This run uses the IHP SG13G2 PDK with a modified .lib file. The gates' delay, capacitance and power values were changed, so the results differ from those of the original IHP SG13G2. The other PDK files (.lef, .gds, wire RC) are unchanged.

### config.mk
export PLATFORM = ihp-sg13g2
export DESIGN_NAME = base_agate_cnt
export DESIGN_NICKNAME = d
export VERILOG_FILES = /design/src/rtl/base_agate_cnt.sv
export SDC_FILE = /design/constraint.sdc
export NUM_CORES = 1
export LEC_CHECK = 0
export BUFFER_PORTS_ARGS = -buffer_cell sg13g2_buf_4
export CAP_MARGIN = 20
export CORE_AREA = 22 22 85 88
export DETAILED_ROUTE_END_ITERATION = 16
export DIE_AREA = 0 0 107 110
export LIB_FILES = /design/modified/sg13g2_stdcell_typ_1p20V_25C.lib
export MAX_ROUTING_LAYER = Metal4
export PLACE_DENSITY_LB_ADDON = 0.12
export SETUP_SLACK_MARGIN = 0.4
export SLEW_MARGIN = 20
export SYNTH_ARGS = -nofsm -noshare
export SYNTH_HDL_FRONTEND = slang
export SYNTH_SLANG_ARGS = --single-unit
### constraint.sdc
create_clock -name clk -period 0.8 [get_ports clk]
set_clock_uncertainty 0.05 [all_clocks]
set_input_delay 0.16 -clock clk [delete_from_list [all_inputs] [get_ports clk]]
set_output_delay 0.16 -clock clk [all_outputs]
set_load 0.05 [all_outputs]
### src/rtl/base_agate_cnt.sv
// Multi-channel valid/ready gate. Each channel passes while open or while its
// loaded transaction budget is non-zero, and closes once the budget is spent.
module base_agate_cnt #(
  parameter int unsigned width  = 1,
  parameter int unsigned cwidth = 8
) (
  input  logic              clk,
  input  logic              reset,
  input  logic [width-1:0]  open,
  input  logic [width-1:0]  ld_v,
  input  logic [cwidth-1:0] ld_cnt,
  input  logic [width-1:0]  i_v,
  output logic [width-1:0]  i_r,
  output logic [width-1:0]  o_v,
  input  logic [width-1:0]  o_r,
  output logic [width-1:0]  cnt_nz,
  output logic [width-1:0]  done
);

  logic [width-1:0][cwidth-1:0] cnt_q, cnt_d;
  logic [width-1:0]             done_q, done_d;
  logic [width-1:0]             pass;
  logic [width-1:0]             xfer;

  // Gating is purely combinational so the gate adds no latency to the stream.
  always_comb begin
    for (int c = 0; c < int'(width); c++) begin
      cnt_nz[c] = (cnt_q[c] != '0);
    end
    pass = open | cnt_nz;
    o_v  = pass & i_v;
    i_r  = pass & o_r;
    xfer = pass & i_v & o_r;
    done = done_q;
  end

  // Load beats decrement; transfers under open leave the budget untouched.
  always_comb begin
    cnt_d  = cnt_q;
    done_d = '0;
    for (int c = 0; c < int'(width); c++) begin
      if (ld_v[c]) begin
        cnt_d[c] = ld_cnt;
      end else if (xfer[c] && !open[c] && cnt_nz[c]) begin
        cnt_d[c]  = cnt_q[c] - cwidth'(1);
        done_d[c] = (cnt_q[c] == cwidth'(1));
      end
    end
  end

  always_ff @(posedge clk or posedge reset) begin
    if (reset) begin
      cnt_q  <= '0;
      done_q <= '0;
    end else begin
      cnt_q  <= cnt_d;
      done_q <= done_d;
    end
  end

endmodule

### ihp-sg13g2_excerpts/config.mk
# Excerpt of ihp-sg13g2/config.mk
# A value set with ?= is a default, which the design's own settings replace.
export DONT_USE_CELLS += \
sg13g2_lgcp_1 \
sg13g2_sighold \
sg13g2_slgcp_1 \
sg13g2_dfrbp_2
export MIN_ROUTING_LAYER    ?= Metal2
export MAX_ROUTING_LAYER    ?= Metal5
### ihp-sg13g2_excerpts/tech.lef
# Excerpt of ihp-sg13g2/lef/sg13g2_tech.lef
LAYER Metal1
  TYPE ROUTING ;
  DIRECTION HORIZONTAL ;
  PITCH 0.42 ;
  WIDTH 0.16 ;
END Metal1
LAYER Metal2
  TYPE ROUTING ;
  DIRECTION VERTICAL ;
  PITCH 0.48 ;
  WIDTH 0.20 ;
END Metal2
LAYER Metal3
  TYPE ROUTING ;
  DIRECTION HORIZONTAL ;
  PITCH 0.42 ;
  WIDTH 0.20 ;
END Metal3
LAYER Metal4
  TYPE ROUTING ;
  DIRECTION VERTICAL ;
  PITCH 0.48 ;
  WIDTH 0.20 ;
END Metal4
LAYER Metal5
  TYPE ROUTING ;
  DIRECTION HORIZONTAL ;
  PITCH 0.42 ;
  WIDTH 0.20 ;
END Metal5
# Excerpt of ihp-sg13g2/lef/sg13g2_stdcell.lef
SITE CoreSite
  CLASS CORE ;
  SIZE 0.48 BY 3.78 ;
END CoreSite
### ihp-sg13g2_excerpts/setRC.tcl
# Excerpt of ihp-sg13g2/setRC.tcl
# Resistance in kohm and capacitance in pF, per um of wire. Final timing uses extracted values instead.
set_layer_rc -layer Metal2 -resistance 2.53519E-03 -capacitance 1.69121E-04
set_layer_rc -layer Metal3 -resistance 1.54329E-03 -capacitance 1.82832E-04
set_layer_rc -layer Metal4 -resistance 6.31424E-04 -capacitance 1.66454E-04
set_layer_rc -layer Metal5 -resistance 6.84051E-04 -capacitance 8.57431E-05
set_wire_rc -signal -resistance 2.07259E-03 -capacitance 1.73072E-04
set_wire_rc -clock -resistance 2.48603E-03 -capacitance 1.44812E-04
### ihp-sg13g2_excerpts/modified/cells.lib
/* Modified .lib (not the original IHP SG13G2 values) */
/* An excerpt, not the whole library; the values are the modified ones that the flow read. Cells:
   for some kinds of gate, the type with the most instances after synthesis (run 1). Some cells of
   the worst setup path after synthesis (run 1) are included. Delay tables are given for some arcs
   of that path, cut to the rows and columns near its slews and loads. Further tables are examples,
   with their first few index points only. Everything else is left out. */
/* /design/modified/sg13g2_stdcell_typ_1p20V_25C.lib (modified) */
library (sg13g2_stdcell_typ_1p20V_25C) {
  delay_model : table_lookup;
  capacitive_load_unit (1,pf);
  leakage_power_unit : "1pW";
  time_unit : "1ns";
  voltage_unit : "1V";
  nom_voltage : 1.2;
  power_lut_template (POWER_7x7ds1) {
    variable_1 : input_transition_time;
    variable_2 : total_output_net_capacitance;
  }
  lu_table_template (TIMING_DELAY_7x7ds1) {
    variable_1 : input_net_transition;
    variable_2 : total_output_net_capacitance;
  }
  power_lut_template (passive_POWER_7x1ds1) {
    variable_1 : input_transition_time;
  }
  cell (sg13g2_a22oi_1) {
    area : 10.8486;
    cell_leakage_power : 137.476;
    pin (Y) {
      direction : "output";
      function : "!((A1*A2)+(B1*B2))";
      max_capacitance : 0.3;
      timing () {
        related_pin : "A1";
        timing_sense : negative_unate;
        timing_type : combinational;
        cell_rise (TIMING_DELAY_7x7ds1) {
          index_1 ("0.0186, 0.0966, 0.174");
          index_2 ("0.001, 0.0234, 0.039");
          values ( \
            "0.048127, 0.165139, 0.245409", \
            "0.0730049, 0.194782, 0.275384", \
            "0.0877989, 0.219455, 0.300778" \
          );
        }
      }
      internal_power () {
        related_pin : "B2";
        rise_power (POWER_7x7ds1) {
          index_1 ("0.0186, 0.0966, 0.174");
          index_2 ("0.001, 0.0234");
          values ( \
            "0.00304233, 0.00332961", \
            "0.002731, 0.00306377", \
            "0.00279261, 0.00304095" \
          );
        }
      }
    }
    pin (A1) {
      direction : "input";
      capacitance : 0.00297947;
    }
    pin (A2) {
      direction : "input";
      capacitance : 0.00297186;
    }
    pin (B1) {
      direction : "input";
      capacitance : 0.00291636;
    }
    pin (B2) {
      direction : "input";
      capacitance : 0.00289477;
    }
  }
  cell (sg13g2_buf_4) {
    area : 14.5152;
    cell_leakage_power : 610.611;
    pin (X) {
      direction : "output";
      function : "A";
      max_capacitance : 1.2;
      timing () {
        related_pin : "A";
        timing_sense : positive_unate;
        timing_type : combinational;
        cell_rise (TIMING_DELAY_7x7ds1) {
          index_1 ("0.0186, 0.0966");
          index_2 ("0.001, 0.0936");
          values ( \
            "0.0729886, 0.150866", \
            "0.115939, 0.195035" \
          );
        }
      }
    }
    pin (A) {
      direction : "input";
      capacitance : 0.00407237;
    }
  }
  cell (sg13g2_dfrbpq_1) {
    area : 48.9888;
    cell_leakage_power : 612.619;
    pin (Q) {
      direction : "output";
      function : "IQ";
      max_capacitance : 0.3;
      timing () {
        related_pin : "CLK";
        timing_sense : non_unate;
        timing_type : rising_edge;
        cell_fall (TIMING_DELAY_7x7ds1) {
          index_1 ("0.0186, 0.0966");
          index_2 ("0.001, 0.0234");
          values ( \
            "0.0833139, 0.112924", \
            "0.103623, 0.133301" \
          );
        }
      }
    }
    pin (CLK) {
      direction : "input";
      capacitance : 0.00268659;
      internal_power () {
        rise_power (passive_POWER_7x1ds1) {
          index_1 ("0.0186, 0.0966");
          values ( \
            "0.00839557, 0.00810198" \
          );
        }
      }
    }
    pin (D) {
      direction : "input";
      capacitance : 0.00137703;
    }
    pin (RESET_B) {
      direction : "input";
      capacitance : 0.00493406;
    }
    ff (IQ,IQN) {
      clear : "RESET_B'";
      clocked_on : "CLK";
      next_state : "D";
    }
  }
  cell (sg13g2_inv_1) {
    area : 5.4432;
    cell_leakage_power : 63.6332;
    pin (Y) {
      direction : "output";
      function : "!(A)";
      max_capacitance : 0.3;
      timing () {
        related_pin : "A";
        timing_sense : negative_unate;
        timing_type : combinational;
        cell_fall (TIMING_DELAY_7x7ds1) {
          index_1 ("0.0186, 0.0966");
          index_2 ("0.0234, 0.039, 0.0648, 0.108");
          values ( \
            "0.061326, 0.0906168, 0.138997, 0.220012", \
            "0.100172, 0.13216, 0.181611, 0.262655" \
          );
        }
      }
    }
    pin (A) {
      direction : "input";
      capacitance : 0.00349829;
    }
  }
  cell (sg13g2_nand2_2) {
    area : 10.8864;
    pin (Y) {
      direction : "output";
      function : "!(A*B)";
      max_capacitance : 0.6;
      timing () {
        related_pin : "B";
        timing_sense : negative_unate;
        timing_type : combinational;
        cell_fall (TIMING_DELAY_7x7ds1) {
          index_1 ("0.0966, 0.174");
          index_2 ("0.001, 0.0468");
          values ( \
            "0.0355604, 0.105495", \
            "0.0438503, 0.125056" \
          );
        }
      }
    }
    pin (A) {
      direction : "input";
      capacitance : 0.00508837;
    }
    pin (B) {
      direction : "input";
      capacitance : 0.00519895;
    }
  }
  cell (sg13g2_nand3b_1) {
    area : 12.7008;
    cell_leakage_power : 199.096;
    pin (Y) {
      direction : "output";
      function : "!(!A_N*B*C)";
      max_capacitance : 0.3;
    }
    pin (A_N) {
      direction : "input";
      capacitance : 0.00202253;
    }
    pin (B) {
      direction : "input";
      capacitance : 0.00270551;
    }
    pin (C) {
      direction : "input";
      capacitance : 0.00272075;
    }
  }
  cell (sg13g2_nor2b_1) {
    area : 9.072;
    cell_leakage_power : 153.704;
    pin (Y) {
      direction : "output";
      function : "!(A+!B_N)";
      max_capacitance : 0.3;
      internal_power () {
        related_pin : "B_N";
        rise_power (POWER_7x7ds1) {
          index_1 ("0.0186, 0.0966");
          index_2 ("0.001, 0.0234");
          values ( \
            "0.00445316, 0.00462386", \
            "0.00435147, 0.00456998" \
          );
        }
      }
    }
    pin (A) {
      direction : "input";
      capacitance : 0.00368358;
    }
    pin (B_N) {
      direction : "input";
      capacitance : 0.00285507;
    }
  }
  cell (sg13g2_nor4_2) {
    area : 21.7728;
    pin (Y) {
      direction : "output";
      function : "!(A+B+C+D)";
      max_capacitance : 0.6;
      timing () {
        related_pin : "A";
        timing_sense : negative_unate;
        timing_type : combinational;
        cell_rise (TIMING_DELAY_7x7ds1) {
          index_1 ("0.0186, 0.0966");
          index_2 ("0.001, 0.0468");
          values ( \
            "0.0733946, 0.254835", \
            "0.0901956, 0.271999" \
          );
        }
      }
    }
    pin (A) {
      direction : "input";
      capacitance : 0.00725619;
    }
    pin (B) {
      direction : "input";
      capacitance : 0.00720362;
    }
    pin (C) {
      direction : "input";
      capacitance : 0.0071468;
    }
    pin (D) {
      direction : "input";
      capacitance : 0.0069728;
    }
  }
  cell (sg13g2_o21ai_1) {
    area : 9.072;
    cell_leakage_power : 113.976;
    pin (Y) {
      direction : "output";
      function : "!((A1+A2)*B1)";
      max_capacitance : 0.3;
      timing () {
        related_pin : "A1";
        timing_sense : negative_unate;
        timing_type : combinational;
        cell_rise (TIMING_DELAY_7x7ds1) {
          index_1 ("0.0186, 0.0966");
          index_2 ("0.001, 0.0234, 0.039");
          values ( \
            "0.0407733, 0.136412, 0.2019", \
            "0.0581625, 0.15618, 0.22184" \
          );
        }
      }
    }
    pin (A1) {
      direction : "input";
      capacitance : 0.003911;
    }
    pin (A2) {
      direction : "input";
      capacitance : 0.0038751;
    }
    pin (B1) {
      direction : "input";
      capacitance : 0.00372317;
    }
  }
  cell (sg13g2_or3_1) {
    area : 12.7008;
    cell_leakage_power : 156.061;
    pin (X) {
      direction : "output";
      function : "(A+B+C)";
      max_capacitance : 0.3;
      timing () {
        related_pin : "A";
        timing_sense : positive_unate;
        timing_type : combinational;
        cell_rise (TIMING_DELAY_7x7ds1) {
          index_1 ("0.0186, 0.0966, 0.174");
          index_2 ("0.001, 0.0234");
          values ( \
            "0.0367971, 0.0753523", \
            "0.0601019, 0.0988819", \
            "0.0759462, 0.115349" \
          );
        }
      }
    }
    pin (A) {
      direction : "input";
      capacitance : 0.00264611;
    }
    pin (B) {
      direction : "input";
      capacitance : 0.00257818;
    }
    pin (C) {
      direction : "input";
      capacitance : 0.00245114;
    }
  }
}
# results with the modified .lib
Word-level counts from Yosys, hierarchy flattened --
Cells that the tools add are included. Widths: inputs -> output; s select.
Word-level totals: input port bits 14, output and inout port bits 4, logic and storage cells 17, register bits after elaboration 9
Operators by class: add/subtract/negate cells 1, equality and inequality tests 1, bitwise logic cells 4, muxes and demuxes 4, reductions and logical operators 5
Operators by type and width (number):
- $mux 8 | 2
- $eq 8x1->1 const B | 1
- $reduce_bool 8->1 | 1
- $sub 8x1->8 const B | 1
- $and 1x1->1 | 3
- $logic_and 1x1->1 | 2
- $mux 1 | 2
- $reduce_bool 2->1 | 1
- $logic_not 1->1 | 1
- $or 1x1->1 | 1

Logic depth before layout (Yosys ltp) --
Gate-level depths: netlist (run 1).
depth after elaboration 8, gate-level depth with buffers 6, mapped depth without buffers 6

Worst setup path before layout (run 1) --
OpenSTA, ideal clock, no wires.
path type register to output, start register cnt_q[6] (netlist bit), end output i_r, arrival time 642 ps, setup slack -52 ps, stages on the path, launching flop included 7, cells stage by stage dfrbpq_1 > nor4_2 > nand2_2 > nor2_1 > inv_1 > nor2_1 > nor2b_1
Between the ends: word-level cells in the longest chain between the ends 3
RTL lines:
- start: declaration | line 20 | logic [width-1:0][cwidth-1:0] cnt_q, cnt_d;
- start signal: assignment | line 56 | cnt_q <= cnt_d;
- $reduce_bool 8->1 | line 28 | cnt_nz[c] = (cnt_q[c] != '0);
- via cnt_nz | line 16 | output logic [width-1:0] cnt_nz,
- $or 1x1->1 | line 30 | pass = open | cnt_nz;
- $and 1x1->1 | line 32 | i_r = pass & o_r;
- end: declaration | line 13 | output logic [width-1:0] i_r,
The timed path passes the listed nets, and every way through them passes these cells.

Final worst setup path (run 1) --
start register cnt_q[7] (netlist bit), end output o_v
Between the ends: word-level cells in the longest chain between the ends 3
RTL lines:
- $reduce_bool 8->1 | line 28
- $or 1x1->1 | line 30
- $and 1x1->1 | line 31 | o_v = pass & i_v;
- end: declaration | line 14 | output logic [width-1:0] o_v,
Every way passes these cells.

Use of the excerpt's cells after synthesis (run 1) --
Instances and area:
- dfrbpq_1 | number 9, area 440.9 sq um
- nor2b_1 | number 7, area 63.5 sq um
- inv_1 | number 7, area 38.1 sq um
- a22oi_1 | number 6, area 65.1 sq um
- o21ai_1 | number 6, area 54.4 sq um
- or3_1 | number 4, area 50.8 sq um
- nand3b_1 | number 3, area 38.1 sq um
- nor4_2 | number 1, area 21.8 sq um
- buf_4 | number 1, area 14.5 sq um
- nand2_2 | number 1, area 10.9 sq um
- types not in the excerpt (12) | number 20, area 183.3 sq um
- total | number 65, area 981.4 sq um

Slew, load and delay along the worst setup path after synthesis (run 1) --
OpenSTA, ideal clock, no wires.
Start of the path: path type register to output, launch clock arrival 0.0000 ns
Arc by arc:
- dfrbpq_1 | timing arc CLK to Q, transitions rise to fall, input slew 0.0000 ns, fanout 4, load 0.0186 pF, cell delay 0.1018 ns
- nor4_2 | timing arc A to Y, transitions fall to rise, input slew 0.0352 ns, fanout 3, load 0.0106 pF, cell delay 0.1149 ns
- nand2_2 | timing arc B to Y, transitions rise to fall, input slew 0.0993 ns, fanout 4, load 0.0123 pF, cell delay 0.0532 ns
- nor2_1 | timing arc B to Y, transitions fall to rise, input slew 0.0373 ns, fanout 2, load 0.0076 pF, cell delay 0.0533 ns
- inv_1 | timing arc A to Y, transitions rise to fall, input slew 0.0549 ns, fanout 2, load 0.0536 pF, cell delay 0.1376 ns
- nor2_1 | timing arc B to Y, transitions fall to rise, input slew 0.1430 ns, fanout 2, load 0.0076 pF, cell delay 0.0738 ns
- nor2b_1 | timing arc A to Y, transitions rise to fall, input slew 0.0658 ns, fanout 1, load 0.0500 pF, cell delay 0.1072 ns
End of the path: arrival time 0.6418 ns, data required time 0.5900 ns, setup slack -0.0518 ns

# results with the modified .lib
==> impl_metrics.prom, run 1 <==
# TYPE chip_impl_metric gauge
chip_impl_info{name="outcome",value="finished, violations left"} 1
chip_impl_info{name="failed_checks",value="setup timing"} 1
chip_impl_metric{name="tapCellCount",unit=""} 0
chip_impl_metric{name="drive_gt1_frac",unit=""} 0.4804
chip_impl_metric{name="total_nets_after_synthesis",unit=""} 79
chip_impl_metric{name="muxShareOfSynthArea",unit=""} 0
chip_impl_metric{name="htree_depth",unit=""} 1
chip_impl_metric{name="die_ar",unit="um^2"} 11770
chip_impl_metric{name="cp_data_arrival_time",unit="ps"} 690
chip_impl_metric{name="drt_iter0_markers",unit=""} 33
chip_impl_info{name="critPathMostFrequentCell",value="nor2_2"} 1
chip_impl_metric{name="synth_top_area_share",unit=""} 0.4493
chip_impl_metric{name="total_switching_power",unit="mW"} 0.1964
chip_impl_metric{name="fanout_violations",unit=""} 0
chip_impl_metric{name="metal2_demand_to_capacity_share_in_global_routing",unit=""} 0.06863
chip_impl_metric{name="syn_area",unit="um^2"} 981.6
chip_impl_metric{name="synthSimpleGateAreaFrac",unit=""} 0.3402
chip_impl_metric{name="report.power.total",unit="mW"} 0.9258
chip_impl_metric{name="synth_warnings",unit=""} 1
chip_impl_metric{name="synth-xor-area-share",unit=""} 0
chip_impl_metric{name="tightest_slew",unit="ps"} 115.9
chip_impl_metric{name="path_clk_slew",unit="ps"} 50
chip_impl_info{name="criticalPathCategory",value="reg2out"} 1
chip_impl_info{name="cts-root-buf",value="buf_2"} 1
chip_impl_info{name="grt-busiest-layer",value="Metal2"} 1
chip_impl_info{name="synth_top_cells_by_area",value="dfrbpq_1 (45%), a22oi_1 (6.6%), nor2b_1 (6.5%)"} 1
chip_impl_metric{name="hpwl",unit="um"} 1679
chip_impl_metric{name="finish.utilization",unit=""} 0.3839
chip_impl_info{name="combinational_family_with_the_most_area_after_synthesis",value="simple AND/OR/NAND/NOR gates"} 1
chip_impl_metric{name="detail-route-antenna-nets",unit=""} 0
chip_impl_metric{name="clock_latency",unit="ps"} 160
chip_impl_metric{name="worst_setup_margin",unit="ps"} -100.3
chip_impl_metric{name="power_per_cell_area",unit="nW/um^2"} 596.8
chip_impl_info{name="start_kind",value="flop"} 1
chip_impl_metric{name="floorplan.die.height",unit="um"} 110
chip_impl_metric{name="syn2layout_area_growth",unit="%"} 58.04
chip_impl_metric{name="timing.fmax",unit="MHz"} 1111
chip_impl_info{name="crit_path_end_kind",value="primary output"} 1
chip_impl_metric{name="critical_path_required",unit="ps"} 590
chip_impl_info{name="grt_setup_unrepaired",value="yes"} 1
chip_impl_info{name="yosys.cell_count.top_type",value="dfrbpq_1"} 1
chip_impl_metric{name="drt-pass1-iter-count",unit=""} 2
chip_impl_metric{name="grt_max_degree",unit=""} 9
chip_impl_metric{name="wl_metal4",unit="um"} 0
chip_impl_metric{name="final_nets",unit=""} 117
chip_impl_metric{name="slew-limit-headroom",unit=""} 0.9538
chip_impl_metric{name="vdd_ir_drop_max",unit="uV"} 2792
chip_impl_metric{name="grt_first_pass_wirelength",unit="um"} 3506
chip_impl_metric{name="timing.critical_path.slowest_cell_delay",unit="ps"} 110
chip_impl_metric{name="std_cell_rows",unit=""} 17
chip_impl_metric{name="antenna_found_initial",unit=""} 0
chip_impl_metric{name="grt_util_all_layers",unit=""} 0.03858
chip_impl_metric{name="dpl-instance-area",unit="um^2"} 1281
chip_impl_metric{name="clk_buf_depth",unit=""} 2
chip_impl_metric{name="synth_compound_gate_area_share",unit=""} 0.1403
chip_impl_metric{name="setup_viol",unit=""} 4
chip_impl_metric{name="seq_power_share",unit=""} 0.562
chip_impl_info{name="worst_path_max_delay_cell",value="dfrbpq_2"} 1
chip_impl_metric{name="synth-seq-cells",unit=""} 9
chip_impl_metric{name="post-route-drc-count",unit=""} 0
chip_impl_metric{name="place_congestion",unit=""} 0.6331
chip_impl_metric{name="grt_pass1_vias",unit=""} 596
chip_impl_metric{name="cap_violations",unit=""} 0
chip_impl_metric{name="postRouteWirelength",unit="um"} 2199
chip_impl_metric{name="cell_internal_power",unit="mW"} 0.7291
chip_impl_metric{name="placedCellCount",unit=""} 86
chip_impl_info{name="timing.hold.worst.class",value="in2reg"} 1
chip_impl_metric{name="gr-usage-metal3",unit=""} 0.04522
chip_impl_metric{name="total_leakage_power",unit="nW"} 296.1
chip_impl_metric{name="power.clock.fraction",unit=""} 0.227
chip_impl_metric{name="post_synth_num_cell_types",unit=""} 22
chip_impl_info{name="crit_chain",value="nor4_2 -> nand2_2 -> nor2_2 -> inv_4 -> nor2_2 -> nor2b_2 -> buf_8"} 1
chip_impl_metric{name="die_width",unit="um"} 107
chip_impl_info{name="synth_top_cell_by_area",value="dfrbpq_1"} 1
chip_impl_metric{name="timing.final.crit_period",unit="ps"} 900.3
chip_impl_metric{name="route.metal3.wl",unit="um"} 937
chip_impl_metric{name="final_cells",unit=""} 102
chip_impl_metric{name="final_hold_fails",unit=""} 0
chip_impl_metric{name="boundaryPins",unit=""} 18
chip_impl_metric{name="final_area",unit="um^2"} 1551
chip_impl_metric{name="wl_metal2",unit="um"} 1261
chip_impl_metric{name="sum_of_negative_setup_slack",unit="ps"} -312.6
chip_impl_metric{name="post_synthesis_average_cell_area",unit="um^2"} 15.10
chip_impl_metric{name="antennaDiodeCount",unit=""} 0
chip_impl_info{name="netlist_top_cells_count",value="dfrbpq_1 (9), inv_1 (7), nor2b_1 (7)"} 1
chip_impl_metric{name="switching_share",unit=""} 0.2122
chip_impl_metric{name="globalRoutemetal4Util",unit=""} 0
chip_impl_metric{name="holdBufCountCts",unit=""} 0
chip_impl_metric{name="core_area",unit="um^2"} 4041
chip_impl_metric{name="path_max_fanout",unit=""} 2
chip_impl_metric{name="wl_per_cell",unit="um"} 21.56
chip_impl_metric{name="cts-buffers-inserted",unit=""} 3
chip_impl_metric{name="count_of_port_buffers_added_during_placement",unit=""} 17
chip_impl_metric{name="synth.yosys.seq_area_share",unit=""} 0.4493
chip_impl_info{name="cts_tree",value="built"} 1
chip_impl_metric{name="maxSlewViolCount",unit=""} 0
chip_impl_metric{name="vias_per_cell",unit=""} 5.167
chip_impl_metric{name="initial_standard_cell_utilization_of_the_core",unit=""} 0.2429
chip_impl_info{name="synth_ff_type",value="dfrbpq_1"} 1
chip_impl_metric{name="comb_power_share",unit=""} 0.210
chip_impl_metric{name="tritoncts_num_sinks",unit=""} 9
chip_impl_metric{name="grt_overflow",unit=""} 0
chip_impl_metric{name="routed-via-count",unit=""} 527
chip_impl_metric{name="final.period_utilization",unit=""} 1.125
chip_impl_metric{name="synthCells",unit=""} 65
layout by cell type, fill, tap and decap left out, types with 2 or more instances in the layout:
cell and instances:
a22oi_1 6, nor4_2 2, buf_2 10, nor3_2 2, nor2b_1 5, o21ai_1 6
nand2b_1 2, buf_4 13, nand2_2 2, buf_16 2, buf_8 3, inv_1 5
nor3_1 2, nor2_2 2, or3_1 4, nand2_1 2, nand3b_1 3, dfrbpq_1 3
nor2b_2 2, a21oi_2 2, dfrbpq_2 6, buf_1 12
path summary, 6_finish.rpt:
check	slack (ps)	depth (start not counted)	to	startpoint
worst max-delay path	-100	7	o_v	cnt_q[7]
worst min-delay path	70	3	cnt_q[7]	ld_cnt[7]
worst max register to register	-80	10	cnt_q[2]	cnt_q[7]
worst min register to register	150	2	cnt_q[6]	cnt_q[6]
max in group asynchronous	430	3	cnt_q[6]	reset
min in group asynchronous	150	2	cnt_q[2]	reset
layout make-up:
cell class / count / area [um^2]
clock buffers: 4 / 36.29
fillers: 272 / 2489
inverters: 7 / 45.36
multi-input cells: 46 / 526.2
flip-flops and latches: 9 / 451.8
repair buffers: 36 / 491.7
power by group through the flow:
| stage | Sequential (mW) | Combinational [mW] | Clock, mW |
|---|---|---|---|
| final | 0.521 | 0.195 | 0.210 |
| after global routing | 0.524 | 0.211 | 0.235 |
| after detailed placement | 0.521 | 0.152 | 0 |
| after global placement | 0.521 | 0.152 | 0 |
| after floorplan | 0.515 | 0.0857 | 0 |
| after CTS | 0.516 | 0.187 | 0.217 |
flip-flops by register name, indices dropped and copies added, names as in the netlist:
name and count:
cnt_q 8, done 1
kinds of logic (layout without fill, tap and decap cells):
logic type / Yosys count / count (layout)
simple gates: 32 / 32
compound gates: 14 / 14
buf+inv: 10 / 47
flops: 9 / 9
worst max-delay path: cells and delay by family (launching register included):
family / cells / cell delay [ps]
AND/OR/NAND/NOR: 5 / 300
flip-flops: 1 / 110
buffers and inverters: 2 / 120
layer usage:
layer,vias to the layer above,part of all wire
Metal5,-,0
Metal4,0,0
Metal3,0,0.43
Metal2,221,0.57
Metal1,306,-
through the flow:
stage	hold WS (ps)	worst slack, ps
2_1_floorplan	94.77	82.71
3_3_place_gp	104.3	40.83
3_5_place_dp	103.8	40.07
4_1_cts	62.87	-113.5
5_1_grt	57.46	-159.6
6_report	67.52	-100.3
repair_timing:
item                                    4_1_cts  5_1_grt
resized for setup                            10       12
setup buffers                                 9        3
cloned                                        0        0
pin swaps                                     6       10
endpoints found under the setup margin       13       13
endpoints found under the hold margin         0        0
(Power assumes the default switching activity.)
==> run 2: changes to the inputs <==
Settings changed: CELL_PAD_IN_SITES_DETAIL_PLACEMENT from default to 2, CELL_PAD_IN_SITES_GLOBAL_PLACEMENT from default to 2.
# results with the modified .lib
==> run 2 against run 1 <==
  * Hold slack got worse by 3.6 ps
  * Global-route usage grew 0.71 points
  * Count of clock-buffer cells in the layout unchanged
  * The flow still finishes with violations (setup timing)
  * Non-clock buffer count is 9 higher
  * Sequential power hardly changed
  * Final area rose by 4.1%
  * Clock power is 6% higher
  * Cell count grew 8.8%
  * Utilization up 1.6 points
  * Combinational power increased by 12%
  * Sequential share of layout area is 1.3 points lower
  * Power rose by 3.8%
  * Highest routed layer is now Metal4
==> impl_metrics.prom, run 2 (synthesis results as in run 1) <==
# TYPE chip_impl_metric gauge
chip_impl_info{name="failed_checks",value="setup timing"} 1
chip_impl_metric{name="switching_share",unit=""} 0.2274
chip_impl_metric{name="grt_util_all_layers",unit=""} 0.04567
chip_impl_metric{name="antenna_found_initial",unit=""} 0
chip_impl_metric{name="tapCellCount",unit=""} 0
chip_impl_info{name="crit_path_end_kind",value="primary output"} 1
chip_impl_metric{name="power_per_cell_area",unit="nW/um^2"} 595.1
chip_impl_info{name="criticalPathCategory",value="reg2out"} 1
chip_impl_metric{name="wl_per_cell",unit="um"} 23.73
chip_impl_metric{name="cell_internal_power",unit="mW"} 0.7421
chip_impl_metric{name="path_max_fanout",unit=""} 2
chip_impl_metric{name="placedCellCount",unit=""} 91
chip_impl_metric{name="core_area",unit="um^2"} 4041
chip_impl_metric{name="timing.final.crit_period",unit="ps"} 915.1
chip_impl_metric{name="post-route-drc-count",unit=""} 0
chip_impl_metric{name="fanout_violations",unit=""} 0
chip_impl_metric{name="hpwl",unit="um"} 1998
chip_impl_metric{name="initial_standard_cell_utilization_of_the_core",unit=""} 0.2429
chip_impl_metric{name="fin_hold_ws",unit="ps"} 63.94
chip_impl_metric{name="final_area",unit="um^2"} 1615
chip_impl_metric{name="syn2layout_area_growth",unit="%"} 64.51
chip_impl_metric{name="final.period_utilization",unit=""} 1.144
chip_impl_metric{name="die_ar",unit="um^2"} 11770
chip_impl_metric{name="detail-route-antenna-nets",unit=""} 0
chip_impl_metric{name="sum_of_negative_setup_slack",unit="ps"} -656.0
chip_impl_metric{name="dpl-instance-area",unit="um^2"} 1315
chip_impl_info{name="worst_hold_startpoint",value="ld_cnt[7]"} 1
chip_impl_metric{name="comb_power_share",unit=""} 0.228
chip_impl_metric{name="grt_first_pass_wirelength",unit="um"} 4226
chip_impl_metric{name="antennaDiodeCount",unit=""} 0
chip_impl_info{name="critical_path.startpoint",value="cnt_q[6]"} 1
chip_impl_metric{name="final_hold_fails",unit=""} 0
chip_impl_info{name="most_common_library_cell_in_the_layout_ignoring_fill_and_taps",value="buf_1"} 1
chip_impl_metric{name="cts-buffers-inserted",unit=""} 3
chip_impl_metric{name="postRouteWirelength",unit="um"} 2634
chip_impl_metric{name="drt_iter0_markers",unit=""} 10
chip_impl_info{name="crit_chain",value="nor4_2 -> nand2_2 -> nor2_2 -> inv_4 -> nor2_2 -> nor2b_2 -> buf_8"} 1
chip_impl_metric{name="die_width",unit="um"} 107
chip_impl_metric{name="std_cell_rows",unit=""} 17
chip_impl_metric{name="grt_overflow",unit=""} 0
chip_impl_metric{name="floorplan.die.height",unit="um"} 110
chip_impl_metric{name="grt_pass1_vias",unit=""} 661
chip_impl_metric{name="slew-limit-headroom",unit=""} 0.9411
chip_impl_info{name="top_register",value="cnt_q"} 1
chip_impl_info{name="worst_path_max_delay_cell",value="dfrbpq_2"} 1
chip_impl_metric{name="tightest_slew",unit="ps"} 147.7
chip_impl_metric{name="path_clk_slew",unit="ps"} 60
chip_impl_metric{name="routed-via-count",unit=""} 579
chip_impl_metric{name="timing.fmax",unit="MHz"} 1093
chip_impl_metric{name="tritoncts_num_sinks",unit=""} 9
chip_impl_info{name="outcome",value="finished, violations left"} 1
chip_impl_metric{name="grt_max_degree",unit=""} 8
chip_impl_info{name="grt_setup_unrepaired",value="yes"} 1
chip_impl_metric{name="boundaryPins",unit=""} 18
chip_impl_metric{name="setup_viol",unit=""} 7
chip_impl_info{name="final_cell_mix",value="buf_1 (22), buf_4 (10), buf_2 (9)"} 1
chip_impl_metric{name="path_buf_inv",unit=""} 2
chip_impl_info{name="critPathMostFrequentCell",value="nor2_2"} 1
chip_impl_info{name="start_kind",value="flop"} 1
chip_impl_metric{name="worst_setup_margin",unit="ps"} -115.1
chip_impl_metric{name="drt-pass1-iter-count",unit=""} 4
chip_impl_metric{name="htree_depth",unit=""} 1
chip_impl_metric{name="power.clock.fraction",unit=""} 0.232
chip_impl_metric{name="vdd_ir_drop_max",unit="uV"} 2684
chip_impl_metric{name="final_cells",unit=""} 111
chip_impl_info{name="reg2reg_from",value="cnt_q[6]"} 1
chip_impl_metric{name="place_congestion",unit=""} 0.6386
chip_impl_metric{name="count_of_port_buffers_added_during_placement",unit=""} 17
chip_impl_metric{name="drive_gt1_frac",unit=""} 0.4144
chip_impl_metric{name="layout.area.seq",unit="um^2"} 450.0
chip_impl_info{name="cp_top_family",value="simple AND/OR/NAND/NOR gates"} 1
chip_impl_metric{name="clk_buf_depth",unit=""} 2
chip_impl_metric{name="multiInputGateArea",unit="um^2"} 522.5
chip_impl_info{name="timing.hold.worst.class",value="in2reg"} 1
chip_impl_info{name="cts-root-buf",value="buf_2"} 1
chip_impl_metric{name="cap_violations",unit=""} 0
chip_impl_metric{name="clock_latency",unit="ps"} 160
chip_impl_metric{name="vias_per_cell",unit=""} 5.216
chip_impl_metric{name="largest_register_ff_count",unit=""} 8
chip_impl_metric{name="total_switching_power",unit="mW"} 0.2185
chip_impl_metric{name="critical_path_required",unit="ps"} 590
chip_impl_metric{name="total_leakage_power",unit="nW"} 285.3
chip_impl_info{name="cts_tree",value="built"} 1
chip_impl_metric{name="maxSlewViolCount",unit=""} 0
chip_impl_metric{name="finish.utilization",unit=""} 0.3996
chip_impl_metric{name="final_nets",unit=""} 126
chip_impl_metric{name="cp_data_arrival_time",unit="ps"} 710
chip_impl_metric{name="seq_power_share",unit=""} 0.540
chip_impl_metric{name="timing.critical_path.slowest_cell_delay",unit="ps"} 110
chip_impl_metric{name="layout.filler_cells",unit=""} 285
## run 2: per-stage QoR
step | setup slack (ps) | power, mW
6_report | -115.1 | 0.9609
3_5_place_dp | 3.262 | 0.6850
5_1_grt | -179.3 | 1.002
2_1_floorplan | 82.71 | 0.6007
3_3_place_gp | 24.43 | 0.6811
4_1_cts | -132.2 | 0.9581
## run 2: final timing paths
| check | to | slack [ps] | cells past startpoint |
|---|---|---|---|
| min reg2reg | cnt_q[5] | 120 | 1 |
| min in group asynchronous | cnt_q[4] | 140 | 2 |
| min | cnt_q[7] | 60 | 3 |
| max | o_v | -120 | 7 |
| max in group asynchronous | cnt_q[2] | 430 | 3 |
| max reg2reg | cnt_q[4] | -120 | 10 |
## run 2: worst min-delay path: stages
cell and delay, ps:
buf_4 60, nand2_1 20, o21ai_1 20
## run 2: metal layers
metal	GRT usage	vias up	routed length (um)
Metal5	-	-	0
Metal4	0	0	5
Metal3	0.04873	2	1034
Metal2	0.08742	252	1594
Metal1	-	325	-
## run 2: final cells by class
type / instances / area share
inverters: 7 / 0.02809
flip-flops and latches: 9 / 0.2787
multi-input cells: 46 / 0.3236
repair buffers: 45 / 0.3472
clock buffers: 4 / 0.02247
## run 2: power by group through the flow
stage | Sequential (mW) | Clock [mW] | Combinational, mW
2_1_floorplan | 0.515 | 0 | 0.0857
3_3_place_gp | 0.520 | 0 | 0.161
3_5_place_dp | 0.520 | 0 | 0.165
4_1_cts | 0.519 | 0.228 | 0.211
5_1_grt | 0.522 | 0.244 | 0.236
6_report | 0.519 | 0.223 | 0.219
## run 2: repair_timing
item                                    4_1_cts  5_1_grt
hold buffers                                  0        0
setup buffers                                15        1
endpoints found under the setup margin       16       13
pin swaps                                     9        7
gates resized for setup                      16        6
hold endpoints to repair                      0        0
==> run 3: changes to the inputs <==
--- a/config.mk
+++ b/config.mk
@@ -7,3 +7,2 @@
 export LEC_CHECK = 0
-export BUFFER_PORTS_ARGS = -buffer_cell sg13g2_buf_4
 export CAP_MARGIN = 20
@@ -14,2 +13,3 @@
 export DIE_AREA = 0 0 107 110
+export DONT_BUFFER_PORTS = 1
 export LIB_FILES = /design/modified/sg13g2_stdcell_typ_1p20V_25C.lib
--- a/constraint.sdc
+++ b/constraint.sdc
@@ -4,2 +4,2 @@
 set_output_delay 0.16 -clock clk [all_outputs]
-set_load 0.05 [all_outputs]
+set_load 0.1 [all_outputs]
# results with the modified .lib
==> run 3 against run 2 <==
  * The run ends with hold timing, setup timing unresolved
  * Combinational power fell by 38%
  * Routed wire length is 1.9% higher
  * Utilization decreased by 8.4 points
  * Sequential share of layout area rose by 8.0 points
  * Cell count down 22%
  * Die area unchanged
  * Setup slack got worse by 3.1 ps
  * Largest cell class is now multi-input combinational cells
  * Largest power group unchanged
==> impl_metrics.prom, run 3 (synthesis results as in run 1) <==
# TYPE chip_impl_metric gauge
chip_impl_metric{name="cp_data_arrival_time",unit="ps"} 710
chip_impl_metric{name="tapCellCount",unit=""} 0
chip_impl_metric{name="vias_per_cell",unit=""} 6.161
chip_impl_metric{name="clk_buf_depth",unit=""} 2
chip_impl_info{name="start_kind",value="flop"} 1
chip_impl_metric{name="final_hold_fails",unit=""} 3
chip_impl_metric{name="drt-pass1-iter-count",unit=""} 2
chip_impl_info{name="outcome",value="finished, violations left"} 1
chip_impl_metric{name="setup_viol",unit=""} 4
chip_impl_metric{name="fin_hold_ws",unit="ps"} -20.60
chip_impl_metric{name="htree_depth",unit=""} 1
chip_impl_metric{name="largest_register_ff_count",unit=""} 8
chip_impl_info{name="timing.hold.worst.class",value="in2reg"} 1
chip_impl_metric{name="timing.final.crit_period",unit="ps"} 918.2
chip_impl_metric{name="tightest_slew",unit="ps"} 288.2
chip_impl_metric{name="detail-route-antenna-nets",unit=""} 0
chip_impl_metric{name="worst_setup_margin",unit="ps"} -118.2
chip_impl_metric{name="final_nets",unit=""} 102
chip_impl_metric{name="clock_latency",unit="ps"} 170
chip_impl_metric{name="count_of_port_buffers_added_during_placement",unit=""} 0
chip_impl_metric{name="grt_pass1_vias",unit=""} 609
chip_impl_metric{name="tritoncts_num_sinks",unit=""} 9
chip_impl_metric{name="initial_standard_cell_utilization_of_the_core",unit=""} 0.2429
chip_impl_metric{name="post-route-drc-count",unit=""} 0
chip_impl_metric{name="boundaryPins",unit=""} 18
chip_impl_metric{name="fanout_violations",unit=""} 0
chip_impl_info{name="crit_path_end_kind",value="primary output"} 1
chip_impl_metric{name="sum_of_negative_setup_slack",unit="ps"} -393.1
chip_impl_metric{name="place_congestion",unit=""} 0.6465
chip_impl_metric{name="path_max_fanout",unit=""} 2
chip_impl_info{name="cts_tree",value="built"} 1
chip_impl_metric{name="maxSlewViolCount",unit=""} 0
chip_impl_metric{name="std_cell_rows",unit=""} 17
chip_impl_metric{name="finish.utilization",unit=""} 0.3152
chip_impl_metric{name="path_clk_slew",unit="ps"} 70
chip_impl_info{name="failed_checks",value="hold timing, setup timing"} 1
chip_impl_info{name="cts-root-buf",value="buf_2"} 1
chip_impl_info{name="final_cell_mix",value="buf_1 (18), dfrbpq_2 (9), o21ai_1 (6), a22oi_1 (6)"} 1
chip_impl_metric{name="layout.filler_cells",unit=""} 295
chip_impl_metric{name="grt_overflow",unit=""} 0
chip_impl_metric{name="layout.area.seq",unit="um^2"} 457.2
chip_impl_metric{name="cts-buffers-inserted",unit=""} 3
chip_impl_info{name="most_common_library_cell_in_the_layout_ignoring_fill_and_taps",value="buf_1"} 1
chip_impl_metric{name="drive_gt1_frac",unit=""} 0.3563
chip_impl_info{name="grt_setup_unrepaired",value="yes"} 1
chip_impl_metric{name="cap_violations",unit=""} 0
chip_impl_metric{name="core_area",unit="um^2"} 4041
chip_impl_metric{name="final_cells",unit=""} 87
chip_impl_metric{name="report.power.total",unit="mW"} 0.8894
chip_impl_metric{name="reg2reg_setup_slack",unit="ps"} -120
chip_impl_metric{name="postRouteWirelength",unit="um"} 2684
chip_impl_info{name="top_register",value="cnt_q"} 1
chip_impl_metric{name="die_ar",unit="um^2"} 11770
chip_impl_metric{name="placedCellCount",unit=""} 66
chip_impl_metric{name="final.period_utilization",unit=""} 1.148
chip_impl_metric{name="syn2layout_area_growth",unit="%"} 29.76
chip_impl_metric{name="floorplan.die.height",unit="um"} 110
chip_impl_metric{name="antennaDiodeCount",unit=""} 0
chip_impl_metric{name="hpwl",unit="um"} 1842
chip_impl_metric{name="antenna_found_initial",unit=""} 0
chip_impl_info{name="criticalPathCategory",value="reg2out"} 1
chip_impl_metric{name="vdd_ir_drop_max",unit="uV"} 2164
chip_impl_metric{name="timing.fmax",unit="MHz"} 1089
chip_impl_metric{name="total_leakage_power",unit="nW"} 315.7
chip_impl_metric{name="wl_per_cell",unit="um"} 30.85
chip_impl_metric{name="critical_path_required",unit="ps"} 590
chip_impl_metric{name="routed-via-count",unit=""} 536
chip_impl_metric{name="grt_max_degree",unit=""} 21
chip_impl_metric{name="multiInputGateArea",unit="um^2"} 524.4
chip_impl_metric{name="grt_util_all_layers",unit=""} 0.04492
chip_impl_metric{name="slew-limit-headroom",unit=""} 0.8851
chip_impl_metric{name="power_per_cell_area",unit="nW/um^2"} 698.2
chip_impl_metric{name="die_width",unit="um"} 107
chip_impl_metric{name="drt_iter0_markers",unit=""} 13
chip_impl_metric{name="grt_first_pass_wirelength",unit="um"} 4032
[run 3: cell types whose count changed in the layout (fill, tap and decap cells not counted), moves of 4 or more]
| cell | before | now |
|---|---|---|
| buf_4 | 10 | 0 |
| buf_8 | 7 | 1 |
| buf_1 | 22 | 18 |
| buf_2 | 9 | 5 |
| dfrbpq_1 | 4 | 0 |
| dfrbpq_2 | 5 | 9 |
[run 3: final timing paths]
path / start / endpoint / depth (start not counted)
hold / removal: ld_v / done / 1
max in group asynchronous: reset / cnt_q[2] / 2
min in group asynchronous: reset / cnt_q[6] / 1
setup / recovery: cnt_q[7] / i_r / 6
hold reg to reg: cnt_q[5] / cnt_q[5] / 1
setup reg to reg: cnt_q[7] / cnt_q[2] / 10
[run 3: per-stage QoR]
stage,cell area [um^2],setup slack [ps]
finish,1274,-118.2
global route,1274,-193.2
CTS,1139,-115.2
detailed placement,1018,41.02
global placement,1018,55.58
floorplan,1022,3.911
[run 3: layout make-up]
| type | count | area share |
|---|---|---|
| clock buffers | 4 | 0.02849 |
| multi-input cells | 46 | 0.4117 |
| repair buffers | 21 | 0.1638 |
| inverters | 7 | 0.03704 |
| flip-flops and latches | 9 | 0.3590 |
[run 3: per-layer routing]
layer,part of all wire,routed length (um),GRT usage
Metal5,0,0,-
Metal2,0.55,1470,0.07761
Metal3,0.45,1211,0.05446
Metal4,0.0011,3,0
[run 3: report_power, final]
| part | total (mW) | internal [mW] | switching [mW] |
|---|---|---|---|
| clock network | 0.229 | 0.118 | 0.110 |
| logic | 0.136 | 0.0581 | 0.0784 |
| registers | 0.524 | 0.494 | 0.0305 |
[run 3: worst max-delay path, stage by stage (launching register included)]
cell and delay, ps:
dfrbpq_2 110, nor4_2 110, nand2_2 50, nor2_2 60, inv_4 40, nor2_2 50, nor2b_2 110
[run 3: repair_timing]
item / CTS / global route
gates cloned: 0 / 0
setup endpoints to repair: 13 / 13
hold endpoints to repair: 2 / 3
pin swaps: 8 / 9
setup buffers: 9 / 8
gates resized for setup: 8 / 9
